===== src/rtl/seq_mult.sv =====
// seq_mult: sequential shift-add multiplier with valid/ready handshakes.
// It multiplies an INPUT1_WIDTH multiplicand by an INPUT2_WIDTH multiplier,
// one multiplier bit per clock, in signed (two's complement) or unsigned mode.
// The full-width product is held in z until the sink accepts it.
// Signed products are formed from operand magnitudes and negated at the end,
// so the unsigned datapath handles both modes.

module seq_mult #(
  parameter int INPUT1_WIDTH = 4,
  parameter int INPUT2_WIDTH = 5,
  parameter bit SIGNED_EN    = 1'b1
) (
  input  logic                                 clk,
  input  logic                                 rst_n,
  input  logic                                 in_valid,
  output logic                                 in_ready,
  input  logic                                 signed_mode,
  input  logic [INPUT1_WIDTH-1:0]              x,
  input  logic [INPUT2_WIDTH-1:0]              y,
  output logic                                 out_valid,
  input  logic                                 out_ready,
  output logic [INPUT1_WIDTH+INPUT2_WIDTH-1:0] z,
  output logic                                 z_signed,
  output logic                                 busy
);

  localparam int W  = INPUT1_WIDTH + INPUT2_WIDTH;
  localparam int CW = $clog2(INPUT2_WIDTH + 1);
  localparam logic [CW-1:0] LAST_COUNT = CW'(INPUT2_WIDTH - 1);

  typedef enum logic [1:0] {
    IDLE = 2'd0,
    BUSY = 2'd1,
    DONE = 2'd2
  } state_t;

  state_t                  state;
  logic [W-1:0]            mcand;
  logic [INPUT2_WIDTH:0]   mplier;
  logic [W-1:0]            acc;
  logic [CW-1:0]           count;
  logic                    neg;
  logic                    sgn;

  logic                    eff_signed;
  logic [INPUT1_WIDTH:0]   x_mag;
  logic [INPUT2_WIDTH:0]   y_mag;
  logic [W-1:0]            partial;
  logic [W-1:0]            acc_next;

  // Handshake flags come straight from the state register, never from inputs.
  assign in_ready  = (state == IDLE);
  assign out_valid = (state == DONE);
  assign busy      = (state == BUSY);

  // Operand magnitudes (one extra bit so the most negative value is exact)
  // and the next accumulator value for the current multiplier bit.
  always_comb begin
    eff_signed = SIGNED_EN && signed_mode;
    x_mag      = {1'b0, x};
    y_mag      = {1'b0, y};
    if (eff_signed && x[INPUT1_WIDTH-1]) begin
      x_mag = (~{1'b1, x}) + {{INPUT1_WIDTH{1'b0}}, 1'b1};
    end
    if (eff_signed && y[INPUT2_WIDTH-1]) begin
      y_mag = (~{1'b1, y}) + {{INPUT2_WIDTH{1'b0}}, 1'b1};
    end
    partial  = mplier[0] ? (mcand << count) : '0;
    acc_next = acc + partial;
  end

  // Control FSM and datapath: capture in IDLE, one shift-add per BUSY cycle,
  // hold the product in DONE until the sink takes it.
  always_ff @(posedge clk or negedge rst_n) begin
    if (!rst_n) begin
      state    <= IDLE;
      mcand    <= '0;
      mplier   <= '0;
      acc      <= '0;
      count    <= '0;
      neg      <= 1'b0;
      sgn      <= 1'b0;
      z        <= '0;
      z_signed <= 1'b0;
    end else begin
      case (state)
        IDLE: begin
          if (in_valid) begin
            mcand  <= W'(x_mag);
            mplier <= y_mag;
            acc    <= '0;
            count  <= '0;
            neg    <= eff_signed && (x[INPUT1_WIDTH-1] ^ y[INPUT2_WIDTH-1]);
            sgn    <= eff_signed;
            state  <= BUSY;
          end
        end
        BUSY: begin
          acc    <= acc_next;
          mplier <= mplier >> 1;
          count  <= count + CW'(1);
          if (count == LAST_COUNT) begin
            z        <= neg ? -acc_next : acc_next;
            z_signed <= sgn;
            state    <= DONE;
          end
        end
        DONE: begin
          if (out_ready) begin
            state <= IDLE;
          end
        end
        default: begin
          state <= IDLE;
        end
      endcase
    end
  end

endmodule


===== config.mk =====
export PLATFORM = ihp-sg13g2
export DESIGN_NAME = seq_mult
export DESIGN_NICKNAME = d
export VERILOG_FILES = /design/src/rtl/seq_mult.sv
export SDC_FILE = /design/constraint.sdc
export NUM_CORES = 1
export LEC_CHECK = 0
export ABC_AREA = 1
export BUFFER_PORTS_ARGS = -buffer_cell sg13g2_buf_4
export CORE_MARGIN = 17
export CORE_UTILIZATION = 61
export CTS_BUF_LIST = sg13g2_buf_4 sg13g2_buf_8 sg13g2_buf_16
export DETAILED_ROUTE_END_ITERATION = 16
export GPL_ROUTABILITY_DRIVEN = 1
export PLACE_DENSITY = 0.85
export SETUP_SLACK_MARGIN = 0.02
export SLEW_MARGIN = 40
export SYNTH_ARGS = -nofsm -noshare
export SYNTH_HDL_FRONTEND = slang
export SYNTH_SLANG_ARGS = --single-unit

===== constraint.sdc =====
create_clock -name clk -period 3.6 [get_ports clk]
set_input_delay 0.54 -clock clk [delete_from_list [all_inputs] [get_ports clk]]
set_output_delay 0.54 -clock clk [all_outputs]
set_load 0.02 [all_outputs]

# == Word level (Yosys, flattened, before mapping) ==
# Index checks and enable logic that the tools add are counted.
# op_classes
shifts,1
mux,14
eq_ne,6
n_bitwise,3
n_reduce_logical,9
add_sub_neg,5
# ops
operator,n
$mux 9,3
$pmux 9 s2,1
$mux 6,2
$pmux 6 s2,1
$add 9x9->9,1
$neg 9->9,1
$shl 5x3->9,1
$add 6x1->6 const B,1
$mux 2,3
$not 6->6,1
$pmux 2 s3,1
$pmux 3 s2,1
$reduce_and 2->1,3
$add 5x1->5 const B,1
$mux 5,1
$not 5->5,1
$ne 2x1->1 const B,2
$add 3x1->3 const B,1
$eq 3x3->1 const B,1
$logic_and 1x1->1,3
$mux 3,1
$reduce_and 3->1,1
$eq 2x1->1 const B,1
$eq 2x2->1 const B,1
other kinds (4),4
# totals
word_cells,47
regBits,37

# == Longest topological paths before layout ==
# Gate-level depths: netlist of run 1.
# depth
word_depth,5
depth_mapped,22

# == Worst setup path before layout of run 1 ==
# No wires, ideal clock.
# synth_timing
path_type,register -> register
start,register mplier[0]
end,register z[8]
setup_time_ns,0.117
arrival_time_ns,1.517
setup_slack_ns,1.966
path_stages_with_launch,20
synth_period_minus_slack_ns,1.634
path_cell_list,dfrbpq_1 > inv_4 > nor2_2 > nand3_1 > nor2_2 > a21oi_2 > o21ai_1 > nand2_1 > nand2_2 > nand2_2 > nand2_2 > xor2_1 > nor2_2 > nand2_2 > nand2_2 > nand2_2 > nand2_1 > nand2_1 > nand3_1 > nand2_1
# synth_between
elab_chain_len,4
# synth_lines
element,line,text
from (decl),39,logic [INPUT2_WIDTH:0] mplier;
from (signal assigned),90,mplier <= y_mag;
from (signal assigned),100,mplier <= mplier >> 1;
$mux 9 *,68,partial = mplier[0] ? (mcand << count) : '0;
$add 9x9->9 *,69,acc_next = acc + partial;
$neg 9->9,103,z <= neg ? -acc_next : acc_next;
$mux 9 *,103,
to (signal assigned),103,
to (decl),22,"output logic [INPUT1_WIDTH+INPUT2_WIDTH-1:0] z,"
# Every way passes the cells marked *; elsewhere a longest branch is shown, timed or not.
# A chain may end at the register's enable or synchronous reset.

# == Worst setup path after layout of run 1 ==
# layout_timing
start,register count[2]
end,register z[8]
# layout_between
elab_chain_len,5
word_cells_on_any_way,7
# layout_lines
element,line,text
from (decl),41,logic [CW-1:0] count;
from (signal assigned),101,count <= count + CW'(1);
$shl 5x3->9,68,
$mux 9,68,
$add 9x9->9,69,
$neg 9->9,103,
$mux 9,103,
# Several ways; a longest one is shown, not always the timed one.

==> impl_metrics.json, run 1 <==
{
  "setup_viol": 0,
  "r2r_slack_ns": 1.66,
  "place_inst": 311,
  "drv_fanout": 0,
  "overflow": 0,
  "dpl.hpwl_mm": 5.19,
  "place_congestion": 0.503,
  "worstPathMaxFanout": 8,
  "vias": 1890,
  "hold_viol": 0,
  "num_tap_cells": 0,
  "crit_required_ns": 3.71,
  "drive_gt1_share_pct": 20.0,
  "grt_max_degree": 9,
  "p_leak_uw": 0.120,
  "syn-instance-count": 278,
  "synth_nets": 292,
  "htree_levels": 3,
  "clk-insertion-delay-late_ns": 0.23,
  "io_buffers": 26,
  "critPathArrivalTime_ns": 2.04,
  "synth_top_area_share_pct": 44.6,
  "start_util_pct": 64.6,
  "synthFlopType": "dfrbpq_1",
  "wire_per_inst_microns": 20.2,
  "fmax_mhz": 516,
  "outcome": "finished clean",
  "grt_pass1_wl_mm": 11.0,
  "synth_most_common_cell": "nand2_1",
  "gr-usage-all-layers_pct": 7.65,
  "grt_pass1_vias": 1900,
  "row_count": 20,
  "synth_cell_types": 22,
  "drtAntennaViolNets": 0,
  "diodes": 0,
  "fin_tns_setup_ns": 0,
  "ys_top_cells_by_count": "nand2_1 (55), dfrbpq_1 (35), inv_1 (32), o21ai_1 (32), nand3_1 (23)",
  "cts_tree": "built",
  "totalWireLength_mm": 6.57,
  "die_h_microns": 113,
  "start_kind": "register",
  "min_path_type": "reg2reg",
  "fill_cells": 285,
  "post-route-period-util_pct": 53.8,
  "p_per_area_nw_per_um2": 414,
  "synth_area_sq_um": 3840,
  "fin_nets": 336,
  "dr.pass1.iters": 4,
  "drc": 0,
  "ir_worst_vdd_uv": 3220,
  "area_growth_pct": 15.2,
  "fin_cells": 325,
  "routed_via_density": 5.82,
  "rsz0062_at_grt": "no",
  "cts_max_path_buffers": 2,
  "yosysWarnings": 1,
  "whs_ns": 0.294,
  "critPathCaptureType": "register",
  "io_pins": 27,
  "total_power_uw": 1830,
  "hold_buffers": 0,
  "fin_crit_ns": 1.94,
  "path_clk_slew_ns": 0.05,
  "avgSynthCellArea_sq_um": 13.8,
  "antenna_found_initial": 0,
  "cts.sinks": 35,
  "drtIter0Drc": 100,
  "fp.dieW_microns": 113,
  "crit_type": "reg2reg",
  "root_buffer": "buf_4",
  "synth_area_leader_cell": "dfrbpq_1",
  "timing.slew.headroom_pct": 88.1,
  "finalClockSkew_ns": 0.00951,
  "finalMaxSlewViolations": 0,
  "dieArea_sq_um": 12900,
  "ys_ff_latch": 35,
  "cts.repair.resized": 0,
  "fin_util_pct": 74.5,
  "cap_violations": 0,
  "postCtsSetupBuffers": 0,
  "cts_buffers": 9,
  "core_sq_um": 5950,
  "tightestPinTransition_ns": 0.297,
  "synthTopCellsByArea": "dfrbpq_1 (45%), nand2_1 (10%), o21ai_1 (7.6%)",
  "yosysSeqAreaShare_pct": 44.6
}
[kinds of logic after synthesis]
logic type / synth area share, %
buffers and inverters: 6.04
AOI/OAI and AO/OA: 14.0
xor gates and xnor gates: 7.55
and+or+nand+nor: 27.8
DFF: 44.6
[stage by stage]
stage	cell area (sq um)	worst slack (ns)
after floorplan	3840	1.97
after global placement	4270	1.77
after detailed placement	4270	1.71
after CTS	4430	1.68
after global routing	4430	1.47
final	4430	1.66
[power by group]
group	switching [uW]	internal, uW	total [uW]
registers	80.7	768	848
clock network	94.2	95.7	190
logic	486	310	796
total	661	1170	1830
[placed cells by master, fill, tap and decap left out, drive strengths merged]
cell type / count
nor2: 25
o21ai: 32
a21o: 1
buf: 46
a22oi: 1
xnor2: 12
nor2b: 1
nand2: 71
xor2: 8
inv: 40
and2: 2
nand4: 1
nand3: 23
a21oi: 23
nand2b: 4
dfrbpq: 35
[layout make-up]
| class | count | area (sq um) | share of cell area (%) |
|---|---|---|---|
| clock buffers | 9 | 131 | 2.95 |
| clock inverters | 5 | 27.2 | 0.614 |
| inverters | 35 | 203 | 4.59 |
| multi-input cells | 204 | 1900 | 42.8 |
| flip-flops and latches | 35 | 1710 | 38.7 |
| repair buffers | 37 | 457 | 10.3 |
[state kept, by name, indices dropped and copies added (netlist names)]
| signal | count |
|---|---|
| neg | 1 |
| z | 9 |
| count | 3 |
| acc | 9 |
| sgn | 1 |
| z_signed | 1 |
| mcand | 4 |
| state | 2 |
| mplier | 5 |
[per-layer routing]
| metal | part of all wire [%] | vias up | GRT usage, % | routed length [microns] |
|---|---|---|---|---|
| Metal1 | - | 1009 | - | - |
| Metal2 | 55 | 838 | 20.5 | 3640 |
| Metal3 | 41 | 43 | 11.2 | 2700 |
| Metal4 | 3.5 | 0 | 0 | 230 |
| Metal5 | 0 | - | 0 | 0 |
[path summary, 6_finish.rpt]
kind / start / depth (start not counted) / to
worst max register to register: count[2] / 18 / z[8]
max in group asynchronous: rst_n / 4 / z[2]
min in group asynchronous: rst_n / 1 / sgn
worst min register to register: z[2] / 2 / z[2]
worst max-delay path: count[2] / 18 / z[8]
worst min-delay path: z[2] / 2 / z[2]
[critical path: stages (launching register included)]
cell      delay [ns]
dfrbpq_1        0.23
nor2_2          0.17
nand3_1         0.19
nor2_2          0.10
a21oi_2         0.09
o21ai_1         0.14
nand2_1         0.09
nand2_2         0.05
nand2_2         0.05
nand2_2         0.05
xor2_1          0.19
nor2_2          0.09
nand2_2         0.05
nand2_2         0.07
nand2_2         0.05
nand2_1         0.05
nand2_1         0.04
nand3_1         0.08
nand2_1         0.04
(Power assumes the default switching activity.)
==> inputs of run 2 (changes only) <==
--- a/config.mk
+++ b/config.mk
@@ -8,11 +8,11 @@
 export ABC_AREA = 1
 export BUFFER_PORTS_ARGS = -buffer_cell sg13g2_buf_4
 export CORE_MARGIN = 17
-export CORE_UTILIZATION = 61
+export CORE_UTILIZATION = 58
 export CTS_BUF_LIST = sg13g2_buf_4 sg13g2_buf_8 sg13g2_buf_16
 export DETAILED_ROUTE_END_ITERATION = 16
 export GPL_ROUTABILITY_DRIVEN = 1
-export PLACE_DENSITY = 0.85
+export PLACE_DENSITY = 0.81
 export SETUP_SLACK_MARGIN = 0.02
 export SLEW_MARGIN = 40
 export SYNTH_ARGS = -nofsm -noshare
==> constraint.sdc (replaced) <==
create_clock -name clk -period 2 [get_ports clk]
set_input_delay 0.3 -clock clk [delete_from_list [all_inputs] [get_ports clk]]
set_output_delay 0.3 -clock clk [all_outputs]
set_load 0.02 [all_outputs]
==> run 2 against run 1 <==
Net effect: combinational power rose by 92%; worst setup slack got worse by 1.5 ns; clock skew fell by 0.0065 ns; core utilization fell by 3.8 points; clock power rose by 77%; highest routed layer is now Metal5; register-to-register slack got worse by 1.5 ns; first-iteration DRC count rose by 1.0%; routed wire length rose by 5.2%; die area rose by 3.6%.
==> impl_metrics.json, run 2 (synthesized netlist as in run 1, its figures left out) <==
{
  "outcome": "finished clean",
  "register_area_sq_um": 1720,
  "ir_worst_vdd_uv": 10000,
  "fill_cells": 317,
  "cap_violations": 0,
  "dpl.hpwl_mm": 5.15,
  "reg2reg_depth": 20,
  "fp.dieW_microns": 115,
  "mostFrequentLayoutCell": "nand2_1",
  "overflow": 0,
  "fmax_mhz": 540,
  "diodes": 0,
  "rr_startpoint": "count[0]",
  "p_per_area_nw_per_um2": 749,
  "drtAntennaViolNets": 0,
  "clk-insertion-delay-late_ns": 0.23,
  "cts_max_path_buffers": 2,
  "path_clk_slew_ns": 0.04,
  "vias": 1973,
  "die_h_microns": 115,
  "crit_type": "reg2reg",
  "startpoint": "count[0]",
  "fin_crit_ns": 1.85,
  "wl_metal2_mm": 3.97,
  "wire_per_inst_microns": 20.4,
  "place_congestion": 0.502,
  "crit_top_cell": "nand2_1",
  "cts_buffers": 9,
  "grt_pass1_wl_mm": 10.9,
  "totalWireLength_mm": 6.91,
  "min_path_cells": 3,
  "drc": 0,
  "path_cells": "inv_4 > nand2_1 > nand2_1 > nand3_1 > nor2_2 > nand2b_2 > xnor2_1 > a21oi_2 > nor2_2 > nor2_1 > a21oi_2 > nand2_2 > nor2_2 > nand2_2 > nand2_2 > nand2_2 > nand2_1 > nand2_1 > nand3_1 > nand2_1",
  "timing.slew.headroom_pct": 85.0,
  "num_tap_cells": 0,
  "min_path_type": "in2reg",
  "start_util_pct": 59.7,
  "p_leak_uw": 0.144,
  "worstPathMaxFanout": 7,
  "critPathCaptureType": "register",
  "grt_max_degree": 9,
  "core_sq_um": 6440,
  "cts.sinks": 35,
  "final_cell_mix": "nand2_1 (54), inv_1 (36), buf_4 (35)",
  "metal4_length_microns": 119,
  "row_count": 21,
  "critPathArrivalTime_ns": 1.96,
  "worst-path-stages": 20,
  "top_layer": "Metal5",
  "io_buffers": 26,
  "dieArea_sq_um": 13300,
  "slowest_stage": "dfrbpq_2",
  "gr-usage-all-layers_pct": 7.16,
  "multi_input_area_sq_um": 1910,
  "hold_viol": 0,
  "worst-path-buf-inv": 1,
  "routed_via_density": 5.82,
  "setup_viol": 0,
  "post-route-period-util_pct": 92.7,
  "fin_nets": 350,
  "worst_slack_ns": 0.147,
  "start_kind": "register",
  "path_delay_family": "simple AND/OR/NAND/NOR gates",
  "tightestPinTransition_ns": 0.377,
  "root_buffer": "buf_4",
  "reg.largest.list": "acc: 9 flops, z: 9 flops, mplier: 5 flops",
  "antenna_found_initial": 0,
  "hold_buffers": 0,
  "wl_metal3_mm": 2.80,
  "dr.pass1.iters": 4,
  "min_from": "y[4]",
  "drtIter0Drc": 101,
  "finalClockSkew_ns": 0.00304,
  "htree_levels": 3,
  "drive_gt1_share_pct": 20.9,
  "crit_required_ns": 2.11,
  "finalMaxSlewViolations": 0,
  "cts_tree": "built",
  "drv_fanout": 0,
  "area_growth_pct": 18.3,
  "pre_cts_ws_ns": 0.123,
  "whs_ns": 0.247,
  "io_pins": 27,
  "max_stage_delay_ns": 0.22,
  "grt_pass1_vias": 1874
}
==> run 2: what timing repair did <==
item / 4_1_cts / 5_1_grt
setup buffers: 0 / 14
setup endpoints to repair: 0 / 4
gates resized for setup: 0 / 6
==> run 2: per-stage QoR <==
step | power, uW | area (sq um) | std cells | TNS, ns | util (%)
after global placement | 2920 | 4270 | 311 | 0 | 66.4
final | 3410 | 4550 | 339 | 0 | 70.6
after detailed placement | 2960 | 4270 | 311 | 0 | 66.4
after global routing | 3640 | 4550 | 339 | -0.0416 | 70.6
after CTS | 3310 | 4430 | 325 | 0 | 68.8
after floorplan | 2540 | 3840 | 278 | 0 | -
==> run 2: worst paths after layout <==
kind,to,slack (ns)
setup / recovery,z[8],0.15
hold / removal,mplier[4],0.25
setup reg to reg,z[8],0.15
hold reg to reg,z[2],0.29
max in group asynchronous,neg,1.22
min in group asynchronous,z[1],0.28
==> run 2: worst reg2reg max path, stage delays in order (launching register included) <==
cell and delay [ns]:
dfrbpq_2 0.22, inv_4 0.05, nand2_1 0.05, nand2_1 0.07, nand3_1 0.12, nor2_2 0.10, nand2b_2 0.11, xnor2_1 0.15
a21oi_2 0.11, nor2_2 0.07, nor2_1 0.06, a21oi_2 0.10, nand2_2 0.08, nor2_2 0.09, nand2_2 0.07, nand2_2 0.05
nand2_2 0.06, nand2_1 0.04, nand2_1 0.05, nand3_1 0.05, nand2_1 0.05
==> run 2: metal layers <==
metal,vias up,track usage (%)
Metal3,28,10.7
Metal1,1035,-
Metal5,-,0
Metal4,5,0
Metal2,905,19.0
==> run 2: area by class of cell <==
| type | instances | share of cell area, % |
|---|---|---|
| multi-input cells | 204 | 41.9 |
| flip-flops and latches | 35 | 37.8 |
| repair buffers | 51 | 12.3 |
| inverters | 35 | 4.51 |
| clock buffers | 9 | 2.87 |
| clock inverters | 5 | 0.598 |
==> run 2: where the power goes <==
group	switching (uW)	internal (uW)	total, uW
Sequential	149	1390	1540
Clock	165	172	337
Combinational	927	606	1530
Total	1240	2170	3410
==> inputs of run 3 (changes only) <==
--- a/config.mk
+++ b/config.mk
@@ -5,14 +5,14 @@
 export SDC_FILE = /design/constraint.sdc
 export NUM_CORES = 1
 export LEC_CHECK = 0
-export ABC_AREA = 1
 export BUFFER_PORTS_ARGS = -buffer_cell sg13g2_buf_4
 export CORE_MARGIN = 17
-export CORE_UTILIZATION = 58
+export CORE_UTILIZATION = 60
 export CTS_BUF_LIST = sg13g2_buf_4 sg13g2_buf_8 sg13g2_buf_16
 export DETAILED_ROUTE_END_ITERATION = 16
 export GPL_ROUTABILITY_DRIVEN = 1
-export PLACE_DENSITY = 0.81
+export PLACE_DENSITY = 0.82
+export RECOVER_POWER = 25
 export SETUP_SLACK_MARGIN = 0.02
 export SLEW_MARGIN = 40
 export SYNTH_ARGS = -nofsm -noshare
==> run 3 against run 2 <==
Net effect: the flow now finishes with violations (setup timing); total power up 20%; largest power group is now combinational logic; first-iteration DRC count is 90% higher; core utilization increased by 8.0 points; critical path type unchanged; global-route usage increased by 2.0 points; highest routed layer unchanged.
==> impl_metrics.json, run 3 <==
{
  "outcome": "complete, but fails checks",
  "violations": "setup timing",
  "syn-instance-count": 335,
  "cts_max_path_buffers": 2,
  "yosysSeqAreaShare_pct": 36.4,
  "worst_slack_ns": -0.121,
  "fill_cells": 318,
  "routed_via_density": 6.52,
  "wire_per_inst_microns": 23.2,
  "holdPathEnd": "mcand[3]",
  "cap_violations": 0,
  "synth_area_sq_um": 4720,
  "min_from": "x[3]",
  "synth_area_leader_cell": "dfrbpq_1",
  "mostFrequentLayoutCell": "buf_1",
  "synth_cell_types": 36,
  "diodes": 0,
  "drc": 0,
  "yosysWarnings": 1,
  "tightestPinTransition_ns": 0.397,
  "grt_max_degree": 9,
  "die_h_microns": 123,
  "io_pins": 27,
  "dr.pass1.iters": 4,
  "reg.largest.list": "acc: 9 flops, z: 9 flops, mplier: 5 flops",
  "finalMaxSlewViolations": 0,
  "synthTopCellsByArea": "dfrbpq_1 (36%), o21ai_1 (8.3%), nand2_1 (6.3%)",
  "register_area_sq_um": 1720,
  "crit_required_ns": 2.09,
  "crit_type": "reg2reg",
  "clk-insertion-delay-late_ns": 0.23,
  "critPathCaptureType": "register",
  "multi_input_area_sq_um": 2790,
  "ys_ff_latch": 35,
  "gr-usage-all-layers_pct": 9.17,
  "drv_fanout": 0,
  "path_clk_slew_ns": 0.04,
  "overflow": 0,
  "drive_gt1_share_pct": 17.7,
  "fin_crit_ns": 2.12,
  "fp.dieW_microns": 123,
  "cts.sinks": 35,
  "dieArea_sq_um": 15000,
  "synth_top_area_share_pct": 36.4,
  "final_cell_mix": "buf_1 (59), o21ai_1 (43), nand2_1 (38)",
  "critPathArrivalTime_ns": 2.21,
  "dpl.hpwl_mm": 7.26,
  "row_count": 22,
  "place_congestion": 0.510,
  "synth_nets": 349,
  "worstPathMaxFanout": 7,
  "totalWireLength_mm": 10.1,
  "start_util_pct": 64.2,
  "r2r_slack_ns": -0.12,
  "place_inst": 393,
  "hold_buffers": 0,
  "core_sq_um": 7340,
  "timing.slew.headroom_pct": 84.2,
  "reg2reg_depth": 13,
  "cts_buffers": 9,
  "vias": 2838,
  "io_buffers": 26,
  "post_dp_cell_area_sq_um": 5320,
  "num_tap_cells": 0,
  "setup_viol": 3,
  "hold_viol": 0,
  "stdcell_area_sq_um": 5770,
  "rsz0062_at_grt": "yes",
  "ys_top_cells_by_count": "o21ai_1 (43), nand2_1 (41), dfrbpq_1 (35), nor2_1 (23), inv_1 (20)",
  "grt_pass1_vias": 2656,
  "p_per_area_nw_per_um2": 710,
  "rr_startpoint": "count[1]",
  "fin_cells": 435,
  "drtIter0Drc": 192,
  "antenna_found_initial": 0,
  "p_leak_uw": 0.137,
  "area_growth_pct": 22.4,
  "min_path_type": "in2reg",
  "synth_most_common_cell": "o21ai_1",
  "avgSynthCellArea_sq_um": 14.1,
  "ir_worst_vdd_uv": 8040,
  "root_buffer": "buf_4",
  "grt_pass1_wl_mm": 16.0,
  "fin_nets": 446,
  "min_path_cells": 3,
  "rr_endpoint": "z[8]",
  "synthFlopType": "dfrbpq_1",
  "start_kind": "register",
  "fmax_mhz": 471,
  "htree_levels": 3,
  "fin_util_pct": 78.6,
  "cts_tree": "built",
  "drtAntennaViolNets": 0,
  "finalClockSkew_ns": 0.0107,
  "post-route-period-util_pct": 106
}
==> run 3: changes by cell type in the layout (fill, tap and decap cells not counted), sizes merged, moves of 7 or more <==
cell / change
o21ai: +11
a21oi: -9
inv: -15
buf: +51
and2: +9
mux2: +12
nand2: -30
nor3: +8
nor2b: +7
a221oi: +8
nand2b: +9
nand3: -7
a22oi: +13
==> run 3: routing by layer <==
layer	vias to the layer above	wire, microns	track usage (%)
Metal5	-	36	0
Metal4	2	950	0.430
Metal3	167	3870	12.6
Metal2	1271	5250	25.4
Metal1	1398	-	-
==> run 3: critical path: stages, from the launching register on <==
cell	delay [ns]
dfrbpq_2	0.23
mux2_2	0.21
a221oi_1	0.18
buf_2	0.15
or4_1	0.09
a21o_1	0.07
and3_1	0.12
nand4_1	0.17
a221oi_1	0.22
buf_2	0.13
nand3_1	0.12
and4_1	0.13
xnor2_1	0.09
o21ai_1	0.08
==> run 3: layout make-up <==
class	count	share of cell area, %
Timing Repair Buffer	102	17.3
Sequential cell	35	29.9
Multi-Input combinational cell	264	48.2
Clock inverter	5	0.471
Inverter	20	1.89
Clock buffer	9	2.26
==> run 3: how the worst max path moves through the flow <==
stage / from / endpoint / slack, ns / cells after the start
floorplan: count[1] / acc[8] / 0.03 / 12
global placement: count[1] / acc[8] / 0.006 / 12
detailed placement: count[0] / z[8] / -0.10 / 12
CTS: count[1] / z[8] / 0.01 / 13
global route: count[0] / z[8] / -0.26 / 14
finish: count[1] / z[8] / -0.12 / 13
==> run 3: what timing repair did <==
| action | CTS | global route |
|---|---|---|
| pin swaps | 9 | 16 |
| setup buffers | 23 | 9 |
| setup endpoints to repair | 2 | 7 |
| resized for setup | 17 | 12 |
==> run 3: kinds of logic (layout without fill, tap and decap cells) <==
group	after synthesis	count (layout)	synth area share, %
buffers and inverters	36	136	6.04
AND/OR/NAND/NOR	144	144	27.0
flip-flops	35	35	36.4
XOR/XNOR	23	23	7.08
AO/OA/AOI/OAI	84	84	18.0
multiplexers	13	13	5.54
==> run 3: through the flow <==
stage	total power [uW]	TNS, ns	hold slack, ns	setup slack, ns
CTS	3940	0	0.258	0.0119
detailed placement	3460	-0.163	0.280	-0.103
global route	4350	-0.836	0.254	-0.262
finish	4100	-0.227	0.268	-0.121
floorplan	2890	0	0.281	0.0259
global placement	3410	0	0.274	0.00576
==> run 3: report_power, final <==
| part | internal (uW) | switching, uW |
|---|---|---|
| logic | 1030 | 1170 |
| registers | 1360 | 191 |
| clock network | 172 | 171 |
